[config.mk]
export PLATFORM = asap7
export DESIGN_NAME = mac_acc_collector
export DESIGN_NICKNAME = d
export VERILOG_FILES = /design/src/rtl/mac_acc_collector.sv
export SDC_FILE = /design/constraint.sdc
export NUM_CORES = 1
export LEC_CHECK = 0
export ABC_AREA = 1
export BUFFER_PORTS_ARGS = -buffer_cell BUFx2_ASAP7_75t_R
export CAP_MARGIN = 25
export CORE_UTILIZATION = 50
export CORNER = WC
export CTS_BUF_LIST = BUFx4_ASAP7_75t_R BUFx8_ASAP7_75t_R
export DETAILED_ROUTE_END_ITERATION = 6
export PLACE_DENSITY_LB_ADDON = 0.05
export SLEW_MARGIN = 10
export SYNTH_ARGS = -nofsm -noshare
export SYNTH_HDL_FRONTEND = slang
export SYNTH_SLANG_ARGS = --single-unit
[constraint.sdc]
# times in ps, capacitances in fF
create_clock -name clk -period 1000 [get_ports clk]
set_clock_uncertainty 5 [all_clocks]
set_input_delay 100 -clock clk [delete_from_list [all_inputs] [get_ports clk]]
set_output_delay 100 -clock clk [all_outputs]
set_load 5 [all_outputs]
[src/rtl/mac_acc_collector.sv]
// mac_acc_collector
//   Job controller and result FIFO wrapped around a single MAC datapath.
//   A job (len, init_val, mode) gates the MAC enable for exactly len
//   accepted operand beats. Once the MAC pipeline has settled, the
//   accumulated C is captured and queued for a valid/ready consumer.
// Ports
//   clk, rst             : clock, asynchronous active-low reset
//   start/len/init_val/mode : job request, sampled only while idle
//   in_valid / in_ready  : operand beat handshake (MAC A/B driven upstream)
//   mac_en/mac_load/mac_cfg : MAC control; mac_c is the MAC result
//   out_valid/out_data/out_ready : result FIFO head and consumer pop
//   busy                 : a job is in flight (state not IDLE)
module mac_acc_collector #(
   parameter int ACC_WIDTH  = 32,
   parameter int CONF_WIDTH = 3,
   parameter int LEN_WIDTH  = 8,
   parameter int FIFO_DEPTH = 4
) (
   input  logic                            clk,
   input  logic                            rst,
   input  logic                            start,
   input  logic [LEN_WIDTH-1:0]            len,
   input  logic [ACC_WIDTH-1:0]            init_val,
   input  logic [1:0]                      mode,
   input  logic                            in_valid,
   output logic                            in_ready,
   output logic                            mac_en,
   output logic                            mac_load,
   output logic [ACC_WIDTH+CONF_WIDTH-1:0] mac_cfg,
   input  logic [ACC_WIDTH-1:0]            mac_c,
   output logic                            out_valid,
   output logic [ACC_WIDTH-1:0]            out_data,
   input  logic                            out_ready,
   output logic                            busy
);

   localparam int PTR_W = $clog2(FIFO_DEPTH);
   localparam int CNT_W = PTR_W + 1;

   typedef enum logic [1:0] {S_IDLE, S_RUN, S_DRAIN, S_HOLD} state_t;
   state_t state_q, state_d;

   logic [LEN_WIDTH-1:0] len_q, len_d, remaining_q, remaining_d;
   logic [ACC_WIDTH-1:0] init_val_q, init_val_d, hold_q, hold_d;
   logic [1:0]           mode_q, mode_d;
   // Accumulate bit of the MAC config is held as a flop so mac_cfg reads 0
   // out of reset and only becomes {init,1,mode} once a job is accepted.
   logic                 cfg_acc_q, cfg_acc_d;
   logic                 bypass_q, bypass_d;

   logic [ACC_WIDTH-1:0] mem_q [FIFO_DEPTH];
   logic [ACC_WIDTH-1:0] mem_d [FIFO_DEPTH];
   logic [PTR_W-1:0]     wr_ptr_q, wr_ptr_d, rd_ptr_q, rd_ptr_d;
   logic [CNT_W-1:0]     count_q, count_d;

   logic                 accept, fifo_full, push, pop;
   logic [ACC_WIDTH-1:0] drain_res, push_data;
   logic [CONF_WIDTH-1:0] conf;

   assign accept    = (state_q == S_IDLE) && start;
   // Full is judged on the registered count: a same-cycle pop does not
   // make room for a push until the next cycle.
   assign fifo_full = (count_q == CNT_W'(FIFO_DEPTH));
   assign drain_res = bypass_q ? init_val_q : mac_c;
   assign push      = ((state_q == S_DRAIN) || (state_q == S_HOLD)) && !fifo_full;
   assign push_data = (state_q == S_HOLD) ? hold_q : drain_res;
   assign pop       = out_ready && (count_q != '0);

   // State register and datapath flops
   always_ff @(posedge clk or negedge rst) begin
      if (!rst) begin
         state_q     <= S_IDLE;
         len_q       <= '0;
         remaining_q <= '0;
         init_val_q  <= '0;
         mode_q      <= '0;
         cfg_acc_q   <= 1'b0;
         bypass_q    <= 1'b0;
         hold_q      <= '0;
         wr_ptr_q    <= '0;
         rd_ptr_q    <= '0;
         count_q     <= '0;
         for (int i = 0; i < FIFO_DEPTH; i++) mem_q[i] <= '0;
      end else begin
         state_q     <= state_d;
         len_q       <= len_d;
         remaining_q <= remaining_d;
         init_val_q  <= init_val_d;
         mode_q      <= mode_d;
         cfg_acc_q   <= cfg_acc_d;
         bypass_q    <= bypass_d;
         hold_q      <= hold_d;
         wr_ptr_q    <= wr_ptr_d;
         rd_ptr_q    <= rd_ptr_d;
         count_q     <= count_d;
         mem_q       <= mem_d;
      end
   end

   // Next-state logic
   always_comb begin
      state_d = state_q;
      case (state_q)
         S_IDLE:  if (start) state_d = (len == '0) ? S_DRAIN : S_RUN;
         S_RUN:   if (mac_en && (remaining_q == LEN_WIDTH'(1))) state_d = S_DRAIN;
         S_DRAIN: state_d = fifo_full ? S_HOLD : S_IDLE;
         S_HOLD:  if (!fifo_full) state_d = S_IDLE;
         default: state_d = S_IDLE;
      endcase
   end

   // Outputs
   always_comb begin
      conf      = '0;
      conf[2]   = cfg_acc_q;
      conf[1:0] = mode_q;
      in_ready  = (state_q == S_RUN);
      mac_en    = in_valid && in_ready;
      mac_load  = mac_en && (remaining_q == len_q);
      mac_cfg   = {init_val_q, conf};
      busy      = (state_q != S_IDLE);
      out_valid = (count_q != '0);
      out_data  = mem_q[rd_ptr_q];
   end

   // Job fields, beat counter and result capture
   always_comb begin
      len_d       = len_q;
      init_val_d  = init_val_q;
      mode_d      = mode_q;
      cfg_acc_d   = cfg_acc_q;
      bypass_d    = bypass_q;
      remaining_d = remaining_q;
      hold_d      = hold_q;
      if (accept) begin
         len_d       = len;
         init_val_d  = init_val;
         mode_d      = mode;
         cfg_acc_d   = 1'b1;
         bypass_d    = (len == '0);
         remaining_d = len;
      end
      if (mac_en) remaining_d = remaining_q - LEN_WIDTH'(1);
      if ((state_q == S_DRAIN) && fifo_full) hold_d = drain_res;
   end

   // Result FIFO: circular buffer, pointers wrap on the power-of-two depth
   always_comb begin
      mem_d    = mem_q;
      wr_ptr_d = wr_ptr_q;
      rd_ptr_d = rd_ptr_q;
      count_d  = count_q;
      if (push) begin
         mem_d[wr_ptr_q] = push_data;
         wr_ptr_d        = wr_ptr_q + PTR_W'(1);
      end
      if (pop) rd_ptr_d = rd_ptr_q + PTR_W'(1);
      case ({push, pop})
         2'b10:   count_d = count_q + CNT_W'(1);
         2'b01:   count_d = count_q - CNT_W'(1);
         default: count_d = count_q;
      endcase
   end

endmodule

# After elaboration in Yosys (flattened, before gate mapping)
# Cells that the tools add are included.
# Widths: inputs -> output; s select.
[word_totals] output_inout_bits=72 regBits=221 elab_cells=70
[op_classes] n_bitwise=2 magnitude_cmp=3 reduce_logical=17 n_addsub=5 muxes=17 n_eq_ne=11
[ops] cell="$mux 32" count=5
[ops] cell="$bwmux 128" count=1
[ops] cell="$bmux 32 s2" count=1
[ops] cell="$demux 32 s2" count=1
[ops] cell="$mux 8" count=2
[ops] cell="$mux 2" count=5
[ops] cell="$eq 8x1->1 const B" count=1
[ops] cell="$eq 8x8->1" count=1
[ops] cell="$logic_and 1x1->1" count=8
[ops] cell="$logic_not 8->1" count=1
[ops] cell="$pmux 2 s4" count=1
[ops] cell="$sub 8x1->8 const B" count=1
[ops] cell="$eq 2x2->1 const B" count=3
[ops] cell="$ge 3x3->1 const B" count=2
[ops] cell="$not 2->3" count=2
[ops] cell="$pmux 3 s2" count=1
[ops] cell="$reduce_bool 2->1" count=3
[ops] cell="$add 2x1->2 const B" count=2
[ops] cell="$eq 2x1->1 const B" count=2
[ops] cell="$ne 2x2->1 const B" count=2
[ops] cell="$add 3x1->3 const B" count=1
[ops] cell="$eq 3x3->1 const B" count=1
[ops] cell="$lt 3x1->1 const B" count=1
[ops] cell="$reduce_and 3->1" count=1
[ops] cell="other kinds (6)" count=6

# Longest topological paths before layout
# Gate-level depths: netlist of run 1.
[depth] depth_word=6 depth_mapped=8

# Least setup slack after synthesis of run 1
# OpenSTA, ideal clock, no wires.
[synth_timing] kind="register -> output" startpoint="reg state_q[0]" endpoint="out mac_load" arrival_ps=323.5 stages_incl_launch_ff=5 slack_ps=571.5 n_path_buf=0 required_ps=895.0 cell_sequence="DFFASRHQNx1 -> NOR2x2 -> NAND2x1 -> OR3x1 -> NOR3x1"
[synth_via] elab_chain_cells=3
[synth_lines] element="from (decl)" line="41" rtl="state_t state_q, state_d;"
[synth_lines] element="from (signal assigned)" line="85" rtl="state_q <= state_d;"
[synth_lines] element="$eq 2x1->1" line="117" rtl="in_ready = (state_q == S_RUN);"
[synth_lines] element="named net in_ready" line="26" rtl="output logic in_ready,"
[synth_lines] element="$logic_and 1x1->1" line="118" rtl="mac_en = in_valid && in_ready;"
[synth_lines] element="$logic_and 1x1->1" line="119" rtl="mac_load = mac_en && (remaining_q == len_q);"
[synth_lines] element="to (decl)" line="28" rtl="output logic mac_load,"
# The timed path passes the listed nets, and every way through them passes these cells.

# Worst setup path after layout of run 1
[layout_timing] startpoint="reg rd_ptr_q[1]" endpoint="out out_data[29]"
[layout_via] elab_chain_cells=4
[layout_lines] element="from (decl)" line="53" rtl="logic [PTR_W-1:0] wr_ptr_q, wr_ptr_d, rd_ptr_q, rd_ptr_d;"
[layout_lines] element="from (signal assigned)" line="94" rtl="rd_ptr_q <= rd_ptr_d;"
[layout_lines] element="$not 2->3 (not written as such)" line="123" rtl="out_data = mem_q[rd_ptr_q];"
[layout_lines] element="$bmux 32 s2" line="123"
[layout_lines] element="$mux 32 (not written as such) (2 in a row)" line="123"
[layout_lines] element="to (decl)" line="32" rtl="output logic [ACC_WIDTH-1:0] out_data,"
# No other way between the ends. The select of a mux whose other input is x is not followed.

==> results.md, run 1 <==
* Status: finished clean
* Cells after DPL at approximately 1700
* Critical path fanouts, max at 46
* IO buf count at 150
* Warnings from Yosys at 1
* Non-filler instance count after layout at 1825
* Antenna cells at 0
* Final slew viol count at 0
* Clock Latency Late Sink at 147 ps
* Die area at 436 um2
* Clock buffer depth at 3
* Post-synthesis sequential area ratio at 47.0%
* #FFs+latches synth at 221
* Final nets at around 1700
* Critical path capture point type: primary output
* CP startpoint kind: register
* Syn Area/Cell at 0.143 um2
* Detailed placement HPWL at 2.39 mm
* M2 Wirelength at 1.48 mm
* M4 wire length at between 400 and 500 um
* GR Util All Layers at 10.1%
* CTS sink cnt at 221
* Clock slew at reported path FFs at 24 ps
* Overall Power at approximately 1.2 mW
* Area grow syn2layout at 17.8%
* Worst path max stage delay at 112 ps
* M3 WL post-DR at 1.60 mm
* FF-to-FF path depth at 6
* CP max-delay cell: BUFx2
* Worst vdd ir at 1760 uV
* Ports at 151
* Static leakage at between 1500 and 2000 nW
* GP Congestion at 0.549
* Largest net degree at the start of global routing at between 70 and 80
* Endpoints failing hold at 0
* Vias in the first global route at 11300
* Setup CP Type: register to primary output
* Crit path cell chain: INVx3, BUFx2, AO21x1, AO21x1, NAND2x1, BUFx2
* Tcrit/Tclk final at 69.4%
* Max cap viols at 0
* Grt total ovfl at 0
* Cell count along the critical path at 6
* Footprint of the multi-input gates at 79.9 um2
* Worst setup margin at 306 ps
* Drt initial violations at about 330
* RSZ-0062 raised after global routing: no
* Final wirelength at 3.58 mm
* Synth unique cells at 30
* DRC Markers at 0
* Flop-to-flop setup slack at approximately 360 ps
* Req. time, crit path at 895 ps
* Setup TNS at 0 ps
* Critical path buffers and inverters at 3
* WL/cell at 1.96 um
* Commonest cells after routing, fill and taps aside: 305 x AO21x1, 242 x BUFx2, 221 x DFFASRHQNx1, 221 x TIEHIx1, 153 x NOR2x1
* Die Y at approximately 21 um
* Critical Path Sink: out_data[29]
* Minimum clock period at roughly 690 ps
* Synth Cell Area at 178 um2
* Family with the most delay on the worst path: buffers and inverters
* Rel. slew slack at 25.8%
* Slew @ Worst Pin at 237 ps
* Crit path DAT at 589 ps
* Pwr/cell area at 5820 nW/um2
* First-pass GRT wire length at 5.76 mm
* Fillers at 1885
* Initial core utilization at 50.8%
* TritonRoute pass-1 iters at 4
* Worst r2r src: count_q[1]
* Worst R2R End: mem_q[12]
* Antenna-violating nets left at 0
* WHS at 13.0 ps
* Postcts setup bufs at 0
* Register area at 83.8 um2
* TritonCTS clock tree: done
* Crit path from: rd_ptr_q[1]
* Via/cell ratio at 6.70
* Final setup viols at 0
* CORE AREA at approximately 350 um2
* Achievable Freq at about 1.4 GHz
* H-tree Lvls at 1
* Hold_buf cts at 77
* Worst min-delay path class: input pin to register
* Commonest non-fill, non-tap cell in the layout: AO21x1
* Inserted Clock Buffers at 29
* Cell count after synthesis at 1250
* Via count at 12200
* Core Rows at 69
* Die X-Extent at 20.9 um
* Place WS at around 370 ps
* Root Driver: BUFx4
* Layout cell share with drive strength beyond 1 at 21.8%
-- layout make-up --
type	count	area share, %
tie cells	221	4.60
repair buffers	257	9.22
multi-input cells	808	38.0
clock inverters	3	0.215
well taps	138	1.92
flip-flops and latches	221	39.9
clock buffers	46	3.38
inverters	131	2.80
-- worst reg2reg max path, stage by stage (launching register included) --
cell	delay, ps
DFFASRHQNx1	118
NAND2x2	32
OAI21x1	78
NOR2x2	120
NAND2x1	124
BUFx3	111
OAI21x1	35
-- report_power, final --
group          internal, mW  leakage (nW)  switching (mW)
combinational         0.260          1200           0.375
sequential            0.335           501          0.0721
clock                 0.106           134          0.0726
-- state kept, by name, summed over array words and instances, names as in the netlist --
signal and cells:
mode_q 2, rd_ptr_q 2, init_val_q 32, count_q 3, bypass_q 1, hold_q 32, wr_ptr_q 2, remaining_q 8
len_q 8, state_q 2, cfg_acc_q 1, mem_q 128
-- cell families after synthesis --
kind of cell / after synthesis / share of synthesized area [%]
AO/OA/AOI/OAI: 493 / 27.4
XOR/XNOR: 10 / 0.899
buffers and inverters: 220 / 8.22
flip-flops: 221 / 47.0
other: 1 / 0.0245
AND/OR/NAND/NOR: 305 / 16.5
-- per-stage QoR --
stage / cell area, um2 / util, %
after global routing: 210 / 59.8
final: 210 / 59.8
after floorplan: 188 / -
after detailed placement: 196 / 55.8
after global placement: 196 / 55.8
after CTS: 209 / 59.6
-- how the worst min path moves through the flow --
stage / from / to / slack [ps] / cells after the start
floorplan: rst / bypass_q / 67 / 0
global placement: cfg_acc_q / cfg_acc_q / 77 / 1
detailed placement: cfg_acc_q / cfg_acc_q / 77 / 1
CTS: init_val[27] / init_val_q[27] / 0.5 / 3
global route: len[6] / len_q[6] / 0.5 / 3
finish: mac_c[26] / hold_q[26] / 13 / 3
-- routing by layer --
layer	GRT usage (%)	share of wire (%)
M7	0	0
M3	18.6	45
M6	0	0
M4	3.68	12
M2	25.7	41
M5	1.85	2.3
-- Yosys cell counts --
library cell / count / area, um2
AND2x2: 7 / 0.612
AND3x1: 8 / 0.700
AO21x1: 305 / 26.7
AO22x1: 2 / 0.262
AOI21x1: 37 / 4.32
AOI22x1: 4 / 0.583
BUFx12f: 6 / 1.57
BUFx2: 54 / 3.94
BUFx3: 13 / 1.14
BUFx4f: 3 / 0.350
BUFx6f: 13 / 1.90
DFFASRHQNx1: 221 / 83.8
INVx1: 130 / 5.69
INVx4: 1 / 0.0875
NAND2x1: 87 / 7.61
NAND2x2: 34 / 4.96
NAND3x1: 8 / 1.28
NOR2x1: 153 / 13.4
NOR2x2: 2 / 0.292
NOR3x1: 1 / 0.160
OA21x2: 2 / 0.204
OA22x2: 1 / 0.146
OAI21x1: 141 / 16.4
OAI22x1: 1 / 0.146
OR2x2: 1 / 0.0875
OR3x1: 3 / 0.262
OR5x1: 1 / 0.117
TIEHIx1: 1 / 0.0437
XNOR2x2: 1 / 0.160
XOR2x2: 9 / 1.44
No activity file was read; power rests on OpenSTA's default activity.
==> run 2, diff against run 1 <==
==> constraint.sdc (replaced) <==
# times in ps, capacitances in fF
create_clock -name clk -period 600 [get_ports clk]
set_clock_uncertainty 5 [all_clocks]
set_input_delay 60 -clock clk [delete_from_list [all_inputs] [get_ports clk]]
set_output_delay 60 -clock clk [all_outputs]
set_load 5 [all_outputs]
==> results.md, run 2 (synthesis gave the netlist of run 1 again) <==
* GP Congestion at 0.575 (was 0.549)
* Minimum clock period at 582 ps
* Largest net degree at the start of global routing at 72 (was 75)
* Critical path buffers and inverters at 2 (was 3)
* Initial core utilization at 50.8% (unchanged)
* Die area at 436 um2 (unchanged)
* M4 usage at 3.48% (was 3.68%)
* Tcrit/Tclk final at 97.0%
* Crit path DAT at 517 ps (was 589 ps)
* Antenna-violating nets left at 0 (unchanged)
* Largest Register: mem_q (unchanged)
* Global routing's busiest layer: M2 (unchanged)
* Cells after DPL at 1707 (was 1688)
* Non-filler instance count after layout at 1962 (was 1825)
* IO buf count at 150 (unchanged)
* CORE AREA at 351 um2 (unchanged)
* TritonRoute pass-1 iters at 3 (was 4)
* Largest register FFs at 128 (unchanged)
* Placed inst area at 198 um2 (was 196 um2)
* Crit path cell chain: BUFx6f, AO21x1, AO21x1, NAND2x1, BUFx2 (was INVx3, BUFx2, AO21x1, AO21x1, NAND2x1, BUFx2)
* Status: finished clean (unchanged)
* Overall Power at 2.10 mW (was 1.22 mW)
* First-pass GRT wire length at 6.17 mm (was 5.76 mm)
* Clock buffer depth at 3 (unchanged)
* M3 Use GR at 21.4% (was 18.6%)
* Final wirelength at 3.90 mm (was 3.58 mm)
* WL/cell at 1.99 um (was 1.96 um)
* CP max-delay cell: DFFASRHQNx1 (was BUFx2)
* Endpoints failing hold at 0 (unchanged)
* H-tree Lvls at 1 (unchanged)
* Drt initial violations at 297 (was 327)
* Static leakage at 2000 nW (was 1840 nW)
* Inserted Clock Buffers at 28 (was 29)
* Antenna cells at 0 (unchanged)
* Via count at 13000 (was 12200)
* CP startpoint kind: register (unchanged)
* Final setup viols at 0 (unchanged)
* Worst min-delay path class: input pin to register (unchanged)
* Final slew viol count at 0 (unchanged)
* DRC Markers at 0 (unchanged)
* Fillers at 1820 (was 1885)
* Detailed placement HPWL at 2.45 mm (was 2.39 mm)
* Design area at 220 um2 (was 210 um2)
* Ports at 151 (unchanged)
* Setup TNS at 0 ps (unchanged)
* M2 Use GR at 26.5% (was 25.7%)
* Worst path max stage delay at 110 ps (was 112 ps)
* FF-to-FF path depth at 8 (was 6)
* Hold Path Cell Cnt at 5 (was 3)
* Clock slew at reported path FFs at 24 ps (about the same)
* Area grow syn2layout at 23.5% (was 17.8%)
* Req. time, crit path at 535 ps (was 895 ps)
* Die X-Extent at 20.9 um (unchanged)
* Commonest cells after routing, fill and taps aside: 372 x BUFx2, 305 x AO21x1, 221 x DFFASRHQNx1, 221 x TIEHIx1, 153 x NOR2x1 (was 305 x AO21x1, 242 x BUFx2, 221 x DFFASRHQNx1, 221 x TIEHIx1, 153 x NOR2x1)
* Die Y at 20.9 um (unchanged)
* Final core utilization at 62.7% (was 59.8%)
* Vias in the first global route at 12200 (was 11300)
* Setup CP Type: register to primary output (unchanged)
* Commonest non-fill, non-tap cell in the layout: BUFx2 (was AO21x1)
* Clock Latency Late Sink at 146 ps (was 147 ps)
* CP most frequent cell: AO21x1
* RSZ-0062 raised after global routing: no (unchanged)
* Max cap viols at 0 (unchanged)
* TritonCTS clock tree: done (unchanged)
* CTS sink cnt at 221 (unchanged)
* Top Registers: mem_q x128, hold_q x32, init_val_q x32 (unchanged)
* Core Rows at 69 (unchanged)
* GR Util All Layers at 10.8% (was 10.1%)
* Slew @ Worst Pin at 223 ps (was 237 ps)
* Cell count along the critical path at 5 (was 6)
* Final nets at 1884 (was 1748)
* Critical path fanouts, max at 64 (was 46)
* Pwr/cell area at 9540 nW/um2 (was 5820 nW/um2)
* Via/cell ratio at 6.63 (was 6.70)
* Worst vdd ir at 2590 uV (was 1760 uV)
* Rel. slew slack at 30.2% (was 25.8%)
* Root Driver: BUFx4 (unchanged)
* Achievable Freq at 1.72 GHz
* Grt total ovfl at 0 (unchanged)
* Layout cell share with drive strength beyond 1 at 27.7% (was 21.8%)
* Critical path capture point type: primary output (unchanged)
* Family with the most delay on the worst path: buffers and inverters (unchanged)
[run 2: changes by cell type in the layout (fill, tap and decap cells not counted), sizes merged]
cell     delta
BUF       +139
CKINVDC     -1
INV         -1
[run 2: through the flow]
step | worst slack [ps] | hold slack (ps)
2_1_floorplan | 179 | 26.8
3_3_place_gp | 122 | 76.7
3_5_place_dp | 116 | 77.8
4_1_cts | 5.45 | 0.819
5_1_grt | 2.04 | 1.34
6_report | 18.2 | 9.79
[run 2: layout make-up]
cell class,count,area [um2],area share (%)
sequential,221,83.8,38.0
clock buffer,48,7.23,3.28
clock inverter,1,0.0729,0.0331
multi-input combinational,808,79.9,36.3
tie,221,9.67,4.39
timing repair buffer,394,29.7,13.5
inverter,131,5.88,2.67
tap,138,4.02,1.83
[run 2: repair_timing]
item | 4_1_cts | 5_1_grt
setup buffers | 0 | 4
hold buffers | 188 | 14
hold endpoints to repair | 169 | 15
endpoints found under the setup margin | 1 | 24
[run 2: worst min-delay path, delay by kind of cell]
family,cells,cell delay (ps)
simple gates,2,56
compound gates,1,18
buf+inv,2,47
[run 2: path summary, 6_finish.rpt]
path,start,to,slack (ps)
min,in_valid,remaining_q[4],10
min in group asynchronous,rst,len_q[1],27
max in group asynchronous,rst,mem_q[43],475
max,rd_ptr_q[1],out_data[19],18
min reg2reg,cfg_acc_q,cfg_acc_q,79
max reg2reg,state_q[1],remaining_q[6],105
[run 2: report_power, final]
| part | internal [mW] | switching (mW) | leakage, nW |
|---|---|---|---|
| registers | 0.559 | 0.120 | 501 |
| clock network | 0.178 | 0.119 | 133 |
| logic | 0.475 | 0.647 | 1360 |
[run 2: metal layers]
| layer | part of all wire (%) | routed length, um |
|---|---|---|
| M4 | 11 | 448 |
| M5 | 2.2 | 84 |
| M7 | 0 | 0 |
| M2 | 38 | 1490 |
| M6 | 0 | 0 |
| M3 | 48 | 1880 |
